===== src/rtl/serial_add_pkg.sv =====
// Shared types for the bit-serial add/subtract controller.
// State encoding is fixed so that downstream debug taps can decode it.
package serial_add_pkg;

    localparam int ST_W = 2;

    typedef enum logic [ST_W-1:0] {
        IDLE = 2'd0,
        RUN  = 2'd1,
        DONE = 2'd2
    } state_t;

endpackage


===== src/rtl/fa_cell.sv =====
// Combinational full adder assembled from two half-adder stages and a carry OR.
module fa_cell (
    input  logic x,
    input  logic y,
    input  logic cin,
    output logic s,
    output logic co
);

    logic hs1_s;
    logic hs1_c;
    logic hs2_c;

    assign hs1_s = x ^ y;
    assign hs1_c = x & y;

    assign s     = hs1_s ^ cin;
    assign hs2_c = hs1_s & cin;

    assign co    = hs1_c | hs2_c;

endmodule


===== src/rtl/serial_add_ctrl.sv =====
// Bit-serial add/subtract controller: one shared full-adder cell, one operand bit
// per clock, LSB first, with a one-cycle done pulse when the result is complete.
//
//   state | meaning
//   IDLE  | waiting for start; ready high
//   RUN   | one bit-step per clock, counter 0..WIDTH-1; busy high
//   DONE  | result valid, done pulse; a new start is accepted here too
module serial_add_ctrl
    import serial_add_pkg::*;
#(
    parameter  int WIDTH = 8,
    localparam int CNT_W = $clog2(WIDTH)
) (
    input  logic             clk,
    input  logic             rst_n,
    input  logic             start,
    input  logic             sub,
    input  logic [WIDTH-1:0] a,
    input  logic [WIDTH-1:0] b,
    output logic             ready,
    output logic             busy,
    output logic             done,
    output logic [WIDTH-1:0] sum,
    output logic             cout
);

    localparam logic [CNT_W-1:0] LAST_CNT = CNT_W'(WIDTH - 1);

    state_t state_q;
    state_t state_nxt;

    logic             load;
    logic             step;
    logic             last_step;

    logic [WIDTH-1:0] a_sh;
    logic [WIDTH-1:0] b_sh;
    logic [WIDTH-1:0] sum_q;
    logic [CNT_W-1:0] cnt_q;
    logic             sub_q;
    logic             carry_q;
    logic             cout_q;

    logic             bit_b;
    logic             fa_s;
    logic             fa_co;

    always_ff @(posedge clk) begin
        if (!rst_n) begin
            state_q <= IDLE;
        end else begin
            state_q <= state_nxt;
        end
    end

    always_comb begin
        state_nxt = state_q;
        load      = 1'b0;
        step      = 1'b0;
        last_step = 1'b0;
        case (state_q)
            IDLE: begin
                if (start) begin
                    load      = 1'b1;
                    state_nxt = RUN;
                end
            end
            RUN: begin
                step = 1'b1;
                if (cnt_q == LAST_CNT) begin
                    last_step = 1'b1;
                    state_nxt = DONE;
                end
            end
            DONE: begin
                // Back-to-back request: skip IDLE entirely.
                if (start) begin
                    load      = 1'b1;
                    state_nxt = RUN;
                end else begin
                    state_nxt = IDLE;
                end
            end
            default: begin
                state_nxt = IDLE;
            end
        endcase
    end

    // Subtraction is A + ~B + 1: invert B per bit and seed the carry with sub.
    assign bit_b = b_sh[0] ^ sub_q;

    fa_cell u_fa (
        .x   (a_sh[0]),
        .y   (bit_b),
        .cin (carry_q),
        .s   (fa_s),
        .co  (fa_co)
    );

    always_ff @(posedge clk) begin
        if (!rst_n) begin
            a_sh    <= '0;
            b_sh    <= '0;
            sum_q   <= '0;
            cnt_q   <= '0;
            sub_q   <= 1'b0;
            carry_q <= 1'b0;
            cout_q  <= 1'b0;
        end else if (load) begin
            a_sh    <= a;
            b_sh    <= b;
            sub_q   <= sub;
            carry_q <= sub;
            cnt_q   <= '0;
        end else if (step) begin
            sum_q   <= {fa_s, sum_q[WIDTH-1:1]};
            a_sh    <= a_sh >> 1;
            b_sh    <= b_sh >> 1;
            carry_q <= fa_co;
            if (last_step) begin
                cout_q <= fa_co;
                cnt_q  <= '0;
            end else begin
                cnt_q  <= cnt_q + CNT_W'(1);
            end
        end
    end

    assign ready = (state_q == IDLE) || (state_q == DONE);
    assign busy  = (state_q == RUN);
    assign done  = (state_q == DONE);
    assign sum   = sum_q;
    assign cout  = cout_q;

endmodule

===== config.mk =====
export PLATFORM = asap7
export DESIGN_NAME = serial_add_ctrl
export DESIGN_NICKNAME = d
export VERILOG_FILES = /design/src/rtl/serial_add_pkg.sv /design/src/rtl/fa_cell.sv /design/src/rtl/serial_add_ctrl.sv
export SDC_FILE = /design/constraint.sdc
export NUM_CORES = 1
export LEC_CHECK = 0
export BUFFER_PORTS_ARGS = -buffer_cell BUFx4_ASAP7_75t_R
export CAP_MARGIN = 25
export CORE_ASPECT_RATIO = 0.8
export CORE_MARGIN = 1
export CORE_UTILIZATION = 34
export CORNER = BC
export DETAILED_ROUTE_END_ITERATION = 8
export HOLD_SLACK_MARGIN = 15.0
export PLACE_DENSITY = 0.61
export SLEW_MARGIN = 0
export SYNTH_ARGS = -nofsm -noshare
export SYNTH_HDL_FRONTEND = slang
export SYNTH_SLANG_ARGS = --single-unit

===== constraint.sdc =====
# times in ps, capacitances in fF
create_clock -name clk -period 150 [get_ports clk]
set_input_delay 22.5 -clock clk [delete_from_list [all_inputs] [get_ports clk]]
set_output_delay 22.5 -clock clk [all_outputs]
set_load 1 [all_outputs]

* Word-level counts from Yosys, hierarchy flattened
Index checks and enable logic that the tools add are counted.
Storage, ports and cells: output and inout port bits 12, register bits 32, logic and storage cells 46, input port bits 20
Cells by class: reduce and logical (&&, ||, !) cells 8, add/sub/neg operators 1, multiplexer cells 16, eq/ne operators 5, bitwise gates (word level) 8
Operators by type and width (number):
- 8-bit two-way mux | 4
- 1-bit two-way mux | 8
- 2-bit one-hot mux with 3 select lines | 1
- 2-bit two-way mux | 2
- 2-bit AND reduction | 2
- 2-bit OR reduction | 2
- 3-bit by 1-bit adder with 3-bit output, second input constant | 1
- 3-bit equality test, second input constant | 1
- 3-bit two-way mux | 1
- 3-bit AND reduction | 1
- 1-bit XOR | 3
- 1-bit bitwise AND | 2
- 2-bit by 1-bit equality test with 1-bit output, second input constant | 1
- 2-bit equality test, second input constant | 1
- 2-bit logical NOT | 1
- 2-bit by 1-bit != test with 1-bit output, second input constant | 1
- 2-bit != test, second input constant | 1
- 1-bit inverter | 2
- 2-bit nonzero test | 1
- 1-bit logical OR | 1
- 1-bit bitwise OR | 1

* Longest topological paths before layout
Gate-level depths: netlist of run 1.
depth after elaboration 6, depth in mapped cells 5, mapped depth without buffers 5

* Hierarchy
A second synthesis of run 1 with hierarchy kept.
Second synthesis, totals: cell total of the unflattened synthesis 175, area, all modules 22.614 um2
Modules (own cells, without submodules):
- serial_add_ctrl | times used 1, seq. area each 9.331 um2, cells an instance 172, area each 22.264 um2
- fa_cell | times used 1, seq. area each 0.000 um2, cells an instance 3, area each 0.350 um2

* Least setup slack after synthesis of run 1
Ideal clock, no wire load.
path type reg-to-reg, start point register sub_q, end point register cout_q, in the netlist cout, slack 4.1 ps, cell stages (with the launch flop) 6, setup time 10.1 ps, arrival time 135.8 ps, path buffers 0, clock period less this slack 145.9 ps, data required time 139.9 ps, cells stage by stage DFFHQNx1 -> XOR2x2 -> FAx1 -> INVx1 -> OR4x1 -> OA211x2
On the way: cells in the longest elaborated chain, start to end 4, elaborated cells on any way between the ends 5, classes of those cells bitwise (5)
Ends and longest elaborated chain:
- start: declaration | line serial_add_ctrl.sv:40 | logic sub_q;
- start signal: assignment | line serial_add_ctrl.sv:113 | sub_q <= sub;
- 1-bit XOR * | line serial_add_ctrl.sv:91 | assign bit_b = b_sh[0] ^ sub_q;
- 1-bit XOR | line fa_cell.sv:14 | assign hs1_s = x ^ y;
- 1-bit bitwise AND | line fa_cell.sv:18 | assign hs2_c = hs1_s & cin;
- 1-bit bitwise OR * | line fa_cell.sv:20 | assign co = hs1_c | hs2_c;
- end signal: assignment | line serial_add_ctrl.sv:122 | cout_q <= fa_co;
- end: declaration | line serial_add_ctrl.sv:42 | logic cout_q;
Every way passes the cells marked *; elsewhere a longest branch is shown, timed or not. A chain may end at the register's enable or synchronous reset.

* Worst setup path in the final report of run 1
start point register state_q[0], end point output done
On the way: cells in the longest elaborated chain, start to end 1
Ends and longest elaborated chain:
- start: declaration | line serial_add_ctrl.sv:29 | state_t state_q;
- start signal: assignment | line serial_add_ctrl.sv:52 | state_q <= state_nxt;
- 2-bit equality test | line serial_add_ctrl.sv:132 | assign done = (state_q == DONE);
- end: declaration | line serial_add_ctrl.sv:22 | output logic done,
No other way between the ends.

==> results of run 1 <==
## cells in the mapped netlist (2+ instances only)
cell type | number | share of area (%)
DFFHQNx1_ASAP7_75t_R | 32 | 42
INVx1_ASAP7_75t_R | 25 | 4.9
OA211x2_ASAP7_75t_R | 15 | 7.8
AO21x1_ASAP7_75t_R | 13 | 5.1
AND2x2_ASAP7_75t_R | 9 | 3.5
AO32x1_ASAP7_75t_R | 8 | 4.2
OAI21x1_ASAP7_75t_R | 8 | 4.2
OR3x1_ASAP7_75t_R | 8 | 3.1
AOI221x1_ASAP7_75t_R | 7 | 6.4
AND3x1_ASAP7_75t_R | 6 | 2.4
OA21x2_ASAP7_75t_R | 6 | 2.7
BUFx6f_ASAP7_75t_R | 4 | 2.6
BUFx2_ASAP7_75t_R | 3 | 0.98
BUFx4f_ASAP7_75t_R | 3 | 1.6
AO31x2_ASAP7_75t_R | 2 | 2.1
BUFx3_ASAP7_75t_R | 2 | 0.78
INVx2_ASAP7_75t_R | 2 | 0.52
NAND2x1_ASAP7_75t_R | 2 | 0.78
OR4x1_ASAP7_75t_R | 2 | 0.92
## worst max-delay path, stage by stage, from the launching register on
cell	delay (ps)
DFFHQNx1_ASAP7_75t_R	43
BUFx3_ASAP7_75t_R	17
BUFx6f_ASAP7_75t_R	13
AND2x4_ASAP7_75t_R	14
BUFx6f_ASAP7_75t_R	10
## cells by family after synthesis
group / after synthesis / synth area share, %
simple gates: 30 / 12.2
fa+ha+maj: 1 / 0.915
buf+inv: 40 / 11.8
flops: 32 / 41.8
xor+xnor: 1 / 0.719
compound gates: 59 / 32.5
## worst max path at each step
stage                from   end  depth (start not counted)
2_1_floorplan       sub_q  cout                          5
3_3_place_gp        sub_q  cout                          5
3_5_place_dp        sub_q  cout                          5
4_1_cts        state_q[0]  busy                          5
5_1_grt        state_q[0]  done                          4
6_report       state_q[0]  done                          4
## registers in the layout (all words and copies together) (netlist names)
signal,flops
sum,8
carry_q,1
cnt_q,3
a_sh,8
state_q,2
b_sh,8
cout,1
sub_q,1
## metal layers
metal,GRT usage (%),vias to the layer above
M7,0,-
M6,0,0
M5,2.57,0
M4,2.51,26
M3,9.45,74
M2,13.0,921
M1,-,718
## through the flow
step / cell area (µm²) / setup slack [ps] / instances / hold slack, ps
2_1_floorplan: 22.3 / 4.15 / 163 / 26.9
3_3_place_gp: 27.0 / 3.11 / 247 / 38.6
3_5_place_dp: 27.0 / 2.81 / 247 / 39.1
4_1_cts: 30.7 / -10.8 / 286 / 15.3
5_1_grt: 31.2 / -10.6 / 289 / 15.1
6_report: 31.2 / -6.54 / 289 / 16.3
## cell type report
| type | instances | area (µm²) |
|---|---|---|
| Clock buffer | 8 | 0.948 |
| Inverter | 28 | 1.34 |
| Timing Repair Buffer | 78 | 7.52 |
| Multi-Input combinational cell | 91 | 10.5 |
| Tap cell | 52 | 1.52 |
| Fill cell | 320 | 32.1 |
| Sequential cell | 32 | 9.35 |
## power groups by stage
stage | logic, W | registers [W] | clock network, W
6_report | 0.000206 | 0.000368 | 0.000262
2_1_floorplan | 0.000122 | 0.000381 | 0
5_1_grt | 0.000215 | 0.000369 | 0.000276
3_3_place_gp | 0.000171 | 0.000381 | 0
4_1_cts | 0.000199 | 0.000368 | 0.000266
3_5_place_dp | 0.000171 | 0.000381 | 0
## timing repair
action                     4_1_cts  5_1_grt
hold endpoints to repair        17        0
setup buffers                    9        3
resized for setup               13        6
pin swaps                        3        0
hold buffers                    22        0
setup endpoints to repair        3       11
cloned                           0        0
==> results_dict.tcl, run 1 <==
set metrics [dict create \
    cp-start-kind "flop" \
    firstDrtPassIters 3 \
    detail_route.iter0.violations 71 \
    max_cap_violations 0 \
    r2r_slack_ps 3 \
    whs_path_depth 4 \
    share_comb_of_total_power_pct 24.6 \
    drc 0 \
    yosys_most_used_dff "DFFHQNx1_ASAP7_75t_R" \
    crit_path_end_kind "output pin" \
    failing_checks "setup timing" \
    drive_gt1_share_pct 52.7 \
    power.share.switching_pct 25.1 \
    highest-signal-layer "M5" \
    die_span_x_um 11.1 \
    internal_power_w 0.000626 \
    worst_skew_pair.late_latency_ps 38 \
    hold_class "input port to flop" \
    antenna_cells 0 \
    design_power_total_w 0.000836 \
    holdCritStartpoint "a[5]" \
    cellLeakagePower_nw 20.0 \
    timing.rr.end "b_sh[0]" \
    ctsLongestPathBuffers 2 \
    report.final.hold_viol_count 0 \
    ios 32 \
    cts_tree "built" \
    final_max_slew_viol_count 0 \
    cts_root_buf "BUFx2_ASAP7_75t_R" \
    core_area_um2 63.3 \
    worst_hold_path.endpoint "a_sh[5]" \
    pwr_density_cell_nw_per_um2 26800 \
    yosys_register_bits 32 \
    detailroute.via_count 1739 \
    worst-path-max-fanout 4 \
    layout.core_utilization_pct 49.3 \
    flow.area_growth_from_synthesis_pct 39.9 \
    synth_fp_nets 184 \
    route.detailed.wl_per_inst_um 1.51 \
    finalNetCount 257 \
    r2r.worst_path.cells 6 \
    std_cell_rows 26 \
    wire_length_of_the_first_global_routing_pass_um 730 \
    final_common_cell "DFFHQNx1_ASAP7_75t_R" \
    pwr-share-clk_pct 31.4 \
    slew_at_the_pin_closest_to_its_max_slew_limit_ps 34.5 \
    setup_ws_ps -6.54 \
    initial_utilization_pct 35.2 \
    number_of_synthesis_warnings 1 \
    async_s_r_ff_share_synth_pct 0 \
    critical_path.reg2reg.startpoint "state_q[0]" \
    vdd.ir_drop.worst_v 0.00599 \
    power.sequential.fraction_pct 44.0 \
    antenna_left 0 \
    yosysUniqueCellTypes 25 \
    clock_tree.htree_level_count 2 \
    cts_inserted_buffers 5 \
    fmax_mhz 6390 \
    routed_via_density 6.02 \
    dr_wl_m4_um 33 \
    grt.total_usage_pct 5.57 \
    fp.dieH_um 9.25 \
    relSlewSlack_pct 89.2 \
    worst_ep_arrival_time_ps 134 \
    finalSetupViolations 3 \
    synth.cell_area_um2 22.3 \
    dieArea_um2 102 \
    routed-wl-m3_um 187 \
    post-route-period-util_pct 104 \
    gp_congestion 0.520 \
    tns_ps -17.1 \
    crit_type "flop to output pin" \
    clock-sinks 32 \
    synth-seq-area-share_pct 41.8 \
    final_cell_mix "31 x DFFHQNx1_ASAP7_75t_R, 28 x BUFx4_ASAP7_75t_R, 27 x BUFx2_ASAP7_75t_R" \
    grt_max_degree 22 \
    clock_transition_at_the_registers_of_the_reported_paths_ps 21 \
    status "finished with violations" \
    final_period_minus_worst_setup_slack_ps 157 \
    io_buffer_count 31 \
    wirelength_m2_um 193 \
    clock_skew_after_layout_ps 3.02 \
    dp_hpwl_um 301 \
    switching_power_w 0.000209 \
    grt_pass1_vias 1640 \
    mean_instance_size_in_the_synthesized_netlist_um2 0.137 \
    rsz0062_at_grt "yes" \
    synthCells 163 \
    totalWireLength_um 436 \
    grt_remaining_overflow 0 \
    worst-endpoint-required_ps 128 \
]
Power figures use the tool's default switching activity.
==> run 2: changes to the inputs <==
--- a/config.mk
+++ b/config.mk
@@ -9,11 +9,12 @@
 export CAP_MARGIN = 25
 export CORE_ASPECT_RATIO = 0.8
 export CORE_MARGIN = 1
-export CORE_UTILIZATION = 34
+export CORE_UTILIZATION = 50
 export CORNER = BC
+export CTS_BUF_LIST = BUFx4_ASAP7_75t_R BUFx8_ASAP7_75t_R BUFx16f_ASAP7_75t_R
 export DETAILED_ROUTE_END_ITERATION = 8
 export HOLD_SLACK_MARGIN = 15.0
-export PLACE_DENSITY = 0.61
+export PLACE_DENSITY = 0.81
 export SLEW_MARGIN = 0
 export SYNTH_ARGS = -nofsm -noshare
 export SYNTH_HDL_FRONTEND = slang
==> run 2 against run 1 <==
Compared with the run above:
- the flow still finishes with violations (setup timing)
- via count up 2.2%
- worst setup slack improved by 0.089 ps
- fmax barely moved
- critical path type unchanged
- highest routed layer unchanged
==> results_dict.tcl, run 2 (synthesis results as in run 1) <==
set metrics [dict create \
    status "finished with violations" \
    failing_checks "setup timing" \
    m4_global_route_usage_pct 3.78 \
    clock_skew_after_layout_ps 2.15 \
    worst-path-max-fanout 5 \
    critical_path.reg2reg.startpoint "state_q[0]" \
    whs_path_depth 3 \
    worst_ep_arrival_time_ps 134 \
    final_area_um2 29.9 \
    grt_pass1_vias 1812 \
    detail_route.iter0.violations 52 \
    wire_length_of_the_first_global_routing_pass_um 733 \
    std_cell_rows 21 \
    finalSetupViolations 2 \
    crit_path_end_kind "output pin" \
    flow.area_growth_from_synthesis_pct 34.2 \
    totalWireLength_um 451 \
    cp-start-kind "flop" \
    cellLeakagePower_nw 18.8 \
    report.final.hold_viol_count 0 \
    cts_root_buf "BUFx4_ASAP7_75t_R" \
    antenna_cells 0 \
    placedCellCount 235 \
    vdd.ir_drop.worst_v 0.00813 \
    firstDrtPassIters 3 \
    final_period_minus_worst_setup_slack_ps 156 \
    routed_via_density 6.49 \
    die_span_x_um 9.47 \
    gp_congestion 0.464 \
    fp.dieH_um 7.97 \
    final_max_slew_viol_count 0 \
    ios 32 \
    relSlewSlack_pct 89.9 \
    pwr-share-clk_pct 28.6 \
    rsz0062_at_grt "yes" \
    timing.rr.end "b_sh[0]" \
    power.share.switching_pct 26.4 \
    area_used_by_multi_input_combinational_logic_um2 10.5 \
    switching_power_w 0.000208 \
    global_route.usage.m3_pct 16.9 \
    area.sequential_um2 9.36 \
    pwr_density_cell_nw_per_um2 26400 \
    antenna_left 0 \
    final_cell_mix "33 x BUFx4_ASAP7_75t_R, 30 x DFFHQNx1_ASAP7_75t_R, 25 x INVx1_ASAP7_75t_R, 25 x BUFx2_ASAP7_75t_R" \
    drc 0 \
    share_comb_of_total_power_pct 24.4 \
    finalNetCount 252 \
    ctsLongestPathBuffers 2 \
    initial_utilization_pct 53.2 \
    dp_hpwl_um 313 \
    worst-endpoint-required_ps 128 \
    clock_transition_at_the_registers_of_the_reported_paths_ps 15 \
    grtUsagem2_pct 14.8 \
    setup_ws_ps -6.45 \
    slew_at_the_pin_closest_to_its_max_slew_limit_ps 32.3 \
    grt_max_degree 23 \
    post-route-period-util_pct 104 \
    hold_class "input port to flop" \
    clock-sinks 32 \
    holdCritStartpoint "start" \
    max_cap_violations 0 \
    grt_remaining_overflow 0 \
    route.detailed.wl_per_inst_um 1.65 \
    clock_tree.htree_level_count 2 \
    grt.total_usage_pct 7.63 \
    detailroute.via_count 1778 \
    worst_hold_path.endpoint "b_sh[7]" \
    grt-busiest-layer "M3" \
    cts_tree "built" \
    power.sequential.fraction_pct 47.0 \
    worst_skew_pair.late_latency_ps 41 \
    final_common_cell "BUFx4_ASAP7_75t_R" \
    cts_inserted_buffers 5 \
    r2r_slack_ps 1 \
    design_power_total_w 0.000789 \
    fillers 188 \
    core_area_um2 41.9 \
    placed_cell_area_um2 26.4 \
    crit_type "flop to output pin" \
    internal_power_w 0.000581 \
    r2r.worst_path.cells 5 \
    instances_no_fill 274 \
    io_buffer_count 31 \
    dieArea_um2 75.5 \
    drive_gt1_share_pct 52.2 \
    fmax_mhz 6390 \
]
## run 2: worst max-delay path, cell delays in order (launching register included)
cell and delay (ps):
DFFHQNx2_ASAP7_75t_R 49, BUFx6f_ASAP7_75t_R 18, AND2x4_ASAP7_75t_R 15, BUFx6f_ASAP7_75t_R 11
## run 2: per-stage QoR
step	worst slack (ps)	setup TNS, ps	hold slack [ps]	util, %
floorplan	4.15	0	26.9	-
global placement	4.02	0	38.9	63.1
detailed placement	1.34	0	39.2	63.1
CTS	-5.62	-10.0	15.2	70.9
global route	-9.73	-18.8	15.1	71.4
finish	-6.45	-12.6	15.6	71.4
## run 2: how the worst max path moves through the flow
stage,cells past startpoint,startpoint,endpoint,slack (ps)
final,3,state_q[0],done,-6
after detailed placement,5,sub_q,cout,1
after global routing,4,state_q[0],busy,-10
after global placement,5,sub_q,cout,4
after floorplan,5,sub_q,cout,4
after CTS,3,state_q[1],busy,-6
## run 2: layer usage
layer,routed length (µm),vias to the layer above
M7,0,-
M5,14,0
M3,230,117
M2,151,935
M4,53,18
M1,-,708
M6,0,0
## run 2: area by class of cell
cell class	instances	share of cell area [%]
multi-input cells	91	35.2
flip-flops and latches	32	31.3
repair buffers	73	22.4
inverters	28	4.43
well taps	42	4.09
clock buffers	6	2.29
clock inverters	2	0.390
## run 2: power groups by stage
stage	Clock, W	Combinational [W]	Sequential [W]
finish	0.000225	0.000193	0.000371
global route	0.000237	0.000200	0.000372
CTS	0.000227	0.000190	0.000371
detailed placement	0	0.000167	0.000382
global placement	0	0.000164	0.000381
floorplan	0	0.000122	0.000381
## run 2: what timing repair did
item / CTS / global route
hold buffers: 24 / 1
pin swaps: 1 / 1
setup buffers: 5 / 1
setup endpoints to repair: 3 / 3
hold endpoints to repair: 16 / 2
resized for setup: 11 / 1
==> run 3: changes to the inputs <==
--- a/config.mk
+++ b/config.mk
@@ -18,4 +18,6 @@
 export SLEW_MARGIN = 0
 export SYNTH_ARGS = -nofsm -noshare
 export SYNTH_HDL_FRONTEND = slang
+export SYNTH_HIERARCHICAL = 1
+export SYNTH_MINIMUM_KEEP_SIZE = 0
 export SYNTH_SLANG_ARGS = --single-unit
==> run 3 against run 2 <==
Compared with the run above:
- the run still ends with setup timing unresolved
- sequential share of layout area decreased by 0.92 points
- design area increased by 2.9%
- worst setup slack got worse by 10 ps
- worst hold slack about the same
- global-route usage increased by 0.069 points
==> results_dict.tcl, run 3 <==
set metrics [dict create \
    mean_instance_size_in_the_synthesized_netlist_um2 0.129 \
    antenna_cells 0 \
    firstDrtPassIters 3 \
    synth_top_cell_area_share_pct 41.3 \
    grt_pass1_vias 1844 \
    cts_inserted_buffers 5 \
    async_s_r_ff_share_synth_pct 0 \
    max_cap_violations 0 \
    grt.total_usage_pct 7.70 \
    detail_route.iter0.violations 29 \
    post-route-period-util_pct 111 \
    synth_top_cells_by_count "32 x DFFHQNx1_ASAP7_75t_R, 27 x INVx1_ASAP7_75t_R, 17 x OA211x2_ASAP7_75t_R, 14 x AO21x1_ASAP7_75t_R" \
    antenna_left 0 \
    worst-path-max-fanout 2 \
    final_cell_mix "35 x BUFx4_ASAP7_75t_R, 31 x DFFHQNx1_ASAP7_75t_R, 27 x INVx1_ASAP7_75t_R" \
    yosysUniqueCellTypes 24 \
    clock_skew_after_layout_ps 2.03 \
    netlist.top_cell.by_area "DFFHQNx1_ASAP7_75t_R" \
    critical-path-slowest-cell "FAx1_ASAP7_75t_R" \
    clock_tree.htree_level_count 2 \
    core_area_um2 42.3 \
    worstPathCellList "XOR2x2, FAx1, INVx3, OR3x1, OA211x2" \
    synth.cell_area_um2 22.6 \
    cellLeakagePower_nw 20.8 \
    cp-start-kind "flop" \
    worst-endpoint-required_ps 189 \
    worst_skew_pair.late_latency_ps 41 \
    vdd.ir_drop.worst_v 0.00812 \
    crit_path_end_kind "flop" \
    pwr_density_cell_nw_per_um2 26600 \
    global_route.usage.m3_pct 15.5 \
    crit_type "flop to flop" \
    dp_hpwl_um 301 \
    failing_checks "setup timing" \
    wire_length_of_the_first_global_routing_pass_um 772 \
    synth_fp_nets 196 \
    yosys_most_used_dff "DFFHQNx1_ASAP7_75t_R" \
    preCtsSetupSlack_ps -22.3 \
    design_power_total_w 0.000820 \
    synth-seq-area-share_pct 41.3 \
    grt_remaining_overflow 0 \
    yosys.cell_count.top_type "DFFHQNx1_ASAP7_75t_R" \
    fmax_mhz 6010 \
    dieArea_um2 76.3 \
    routed-wl-m3_um 235 \
    setup.worst_path.start "b_sh[0]" \
    critical_path.reg2reg.startpoint "b_sh[0]" \
    initial_utilization_pct 53.5 \
    status "finished with violations" \
    gp_congestion 0.478 \
    fp.dieH_um 8.01 \
    m4_global_route_usage_pct 3.59 \
    io_buffer_count 31 \
    synthCells 175 \
    cts_root_buf "BUFx4_ASAP7_75t_R" \
    critPathMaxStageDelay_ps 45 \
    ios 32 \
    dr_wl_m4_um 60 \
    number_of_synthesis_warnings 33 \
    final_max_slew_viol_count 0 \
    grt_max_degree 20 \
    final_common_cell "BUFx4_ASAP7_75t_R" \
    clock-sinks 32 \
    detailroute.via_count 1883 \
    grtUsagem2_pct 16.0 \
    die_span_x_um 9.52 \
    drive_gt1_share_pct 53.5 \
    setup_ws_ps -16.5 \
    yosys_register_bits 32 \
    layout.core_utilization_pct 72.9 \
    route.detailed.wl_per_inst_um 1.66 \
    synthTopCellsByArea "DFFHQNx1_ASAP7_75t_R 41%, OA211x2_ASAP7_75t_R 8.8%, AO32x1_ASAP7_75t_R 6.2%, AO21x1_ASAP7_75t_R 5.4%, INVx1_ASAP7_75t_R 5.2%" \
    slew_at_the_pin_closest_to_its_max_slew_limit_ps 50.7 \
    cts_tree "built" \
    relSlewSlack_pct 84.1 \
    ctsLongestPathBuffers 2 \
    wirelength_m2_um 164 \
    totalWireLength_um 475 \
    drc 0 \
    worst_ep_arrival_time_ps 206 \
    routed_via_density 6.56 \
    report.final.hold_viol_count 0 \
    holdCritStartpoint "a[0]" \
    std_cell_rows 21 \
    rsz0062_at_grt "yes" \
    grt-busiest-layer "M2" \
    whs_ps 15.6 \
    final_period_minus_worst_setup_slack_ps 166 \
    flow.area_growth_from_synthesis_pct 36.2 \
    finalSetupViolations 4 \
    finalNetCount 265 \
    clock_transition_at_the_registers_of_the_reported_paths_ps 15 \
    hold_class "input port to flop" \
]
==> run 3: cells by family after synthesis <==
family	after synthesis	synth area share, %
buf+inv	46	12.1
compound gates	59	30.4
flops	32	41.3
fa+ha+maj	1	0.903
xor+xnor	1	0.709
simple gates	36	14.6
==> run 3: power breakdown <==
part	total (W)	switching, W	internal, W
Clock	0.000249	0.000108	0.000141
Sequential	0.000369	0.0000119	0.000357
Combinational	0.000202	0.0000849	0.000117
==> run 3: final cells by class <==
class,count,area [µm²]
flip-flops and latches,32,9.35
repair buffers,75,7.03
clock buffers,8,0.889
inverters,32,1.56
repair inverters,1,0.0875
well taps,42,1.22
fillers,188,11.5
multi-input cells,97,10.7
==> run 3: through the flow <==
step	TNS [ps]	cell area (µm²)	std cells
CTS	-32.5	30.2	282
global placement	-21.1	27.0	247
detailed placement	-27.3	27.0	247
finish	-33.1	30.8	287
global route	-46.8	30.8	287
floorplan	-20.3	22.6	175
==> run 3: repair_timing <==
item,in CTS,in global routing
resized for setup,12,8
setup endpoints to repair,5,5
pin swaps,5,3
hold endpoints to repair,20,0
gates cloned,1,2
setup buffers,7,3
hold buffers,20,0
==> run 3: final timing paths <==
| kind | endpoint | slack (ps) | depth (start not counted) |
|---|---|---|---|
| worst max-delay path | sum[7] | -16 | 5 |
| worst min-delay path | a_sh[0] | 16 | 3 |
| worst max register to register | sum[7] | -16 | 5 |
| worst min register to register | b_sh[5] | 39 | 1 |
==> run 3: critical path: cells and delay by family (launching register included) <==
family / cells / cell delay (ps)
adders and majority gates: 1 / 45
buffers and inverters: 1 / 7
and+or+nand+nor: 1 / 18
DFF: 1 / 42
xor gates and xnor gates: 1 / 29
AOI/OAI and AO/OA: 1 / 25
==> run 3: metal layers <==
| layer | up-vias | part of all wire (%) |
|---|---|---|
| M3 | 134 | 49 |
| M2 | 982 | 35 |
| M6 | 0 | 0 |
| M1 | 743 | - |
| M7 | - | 0 |
| M5 | 0 | 3.4 |
| M4 | 24 | 13 |
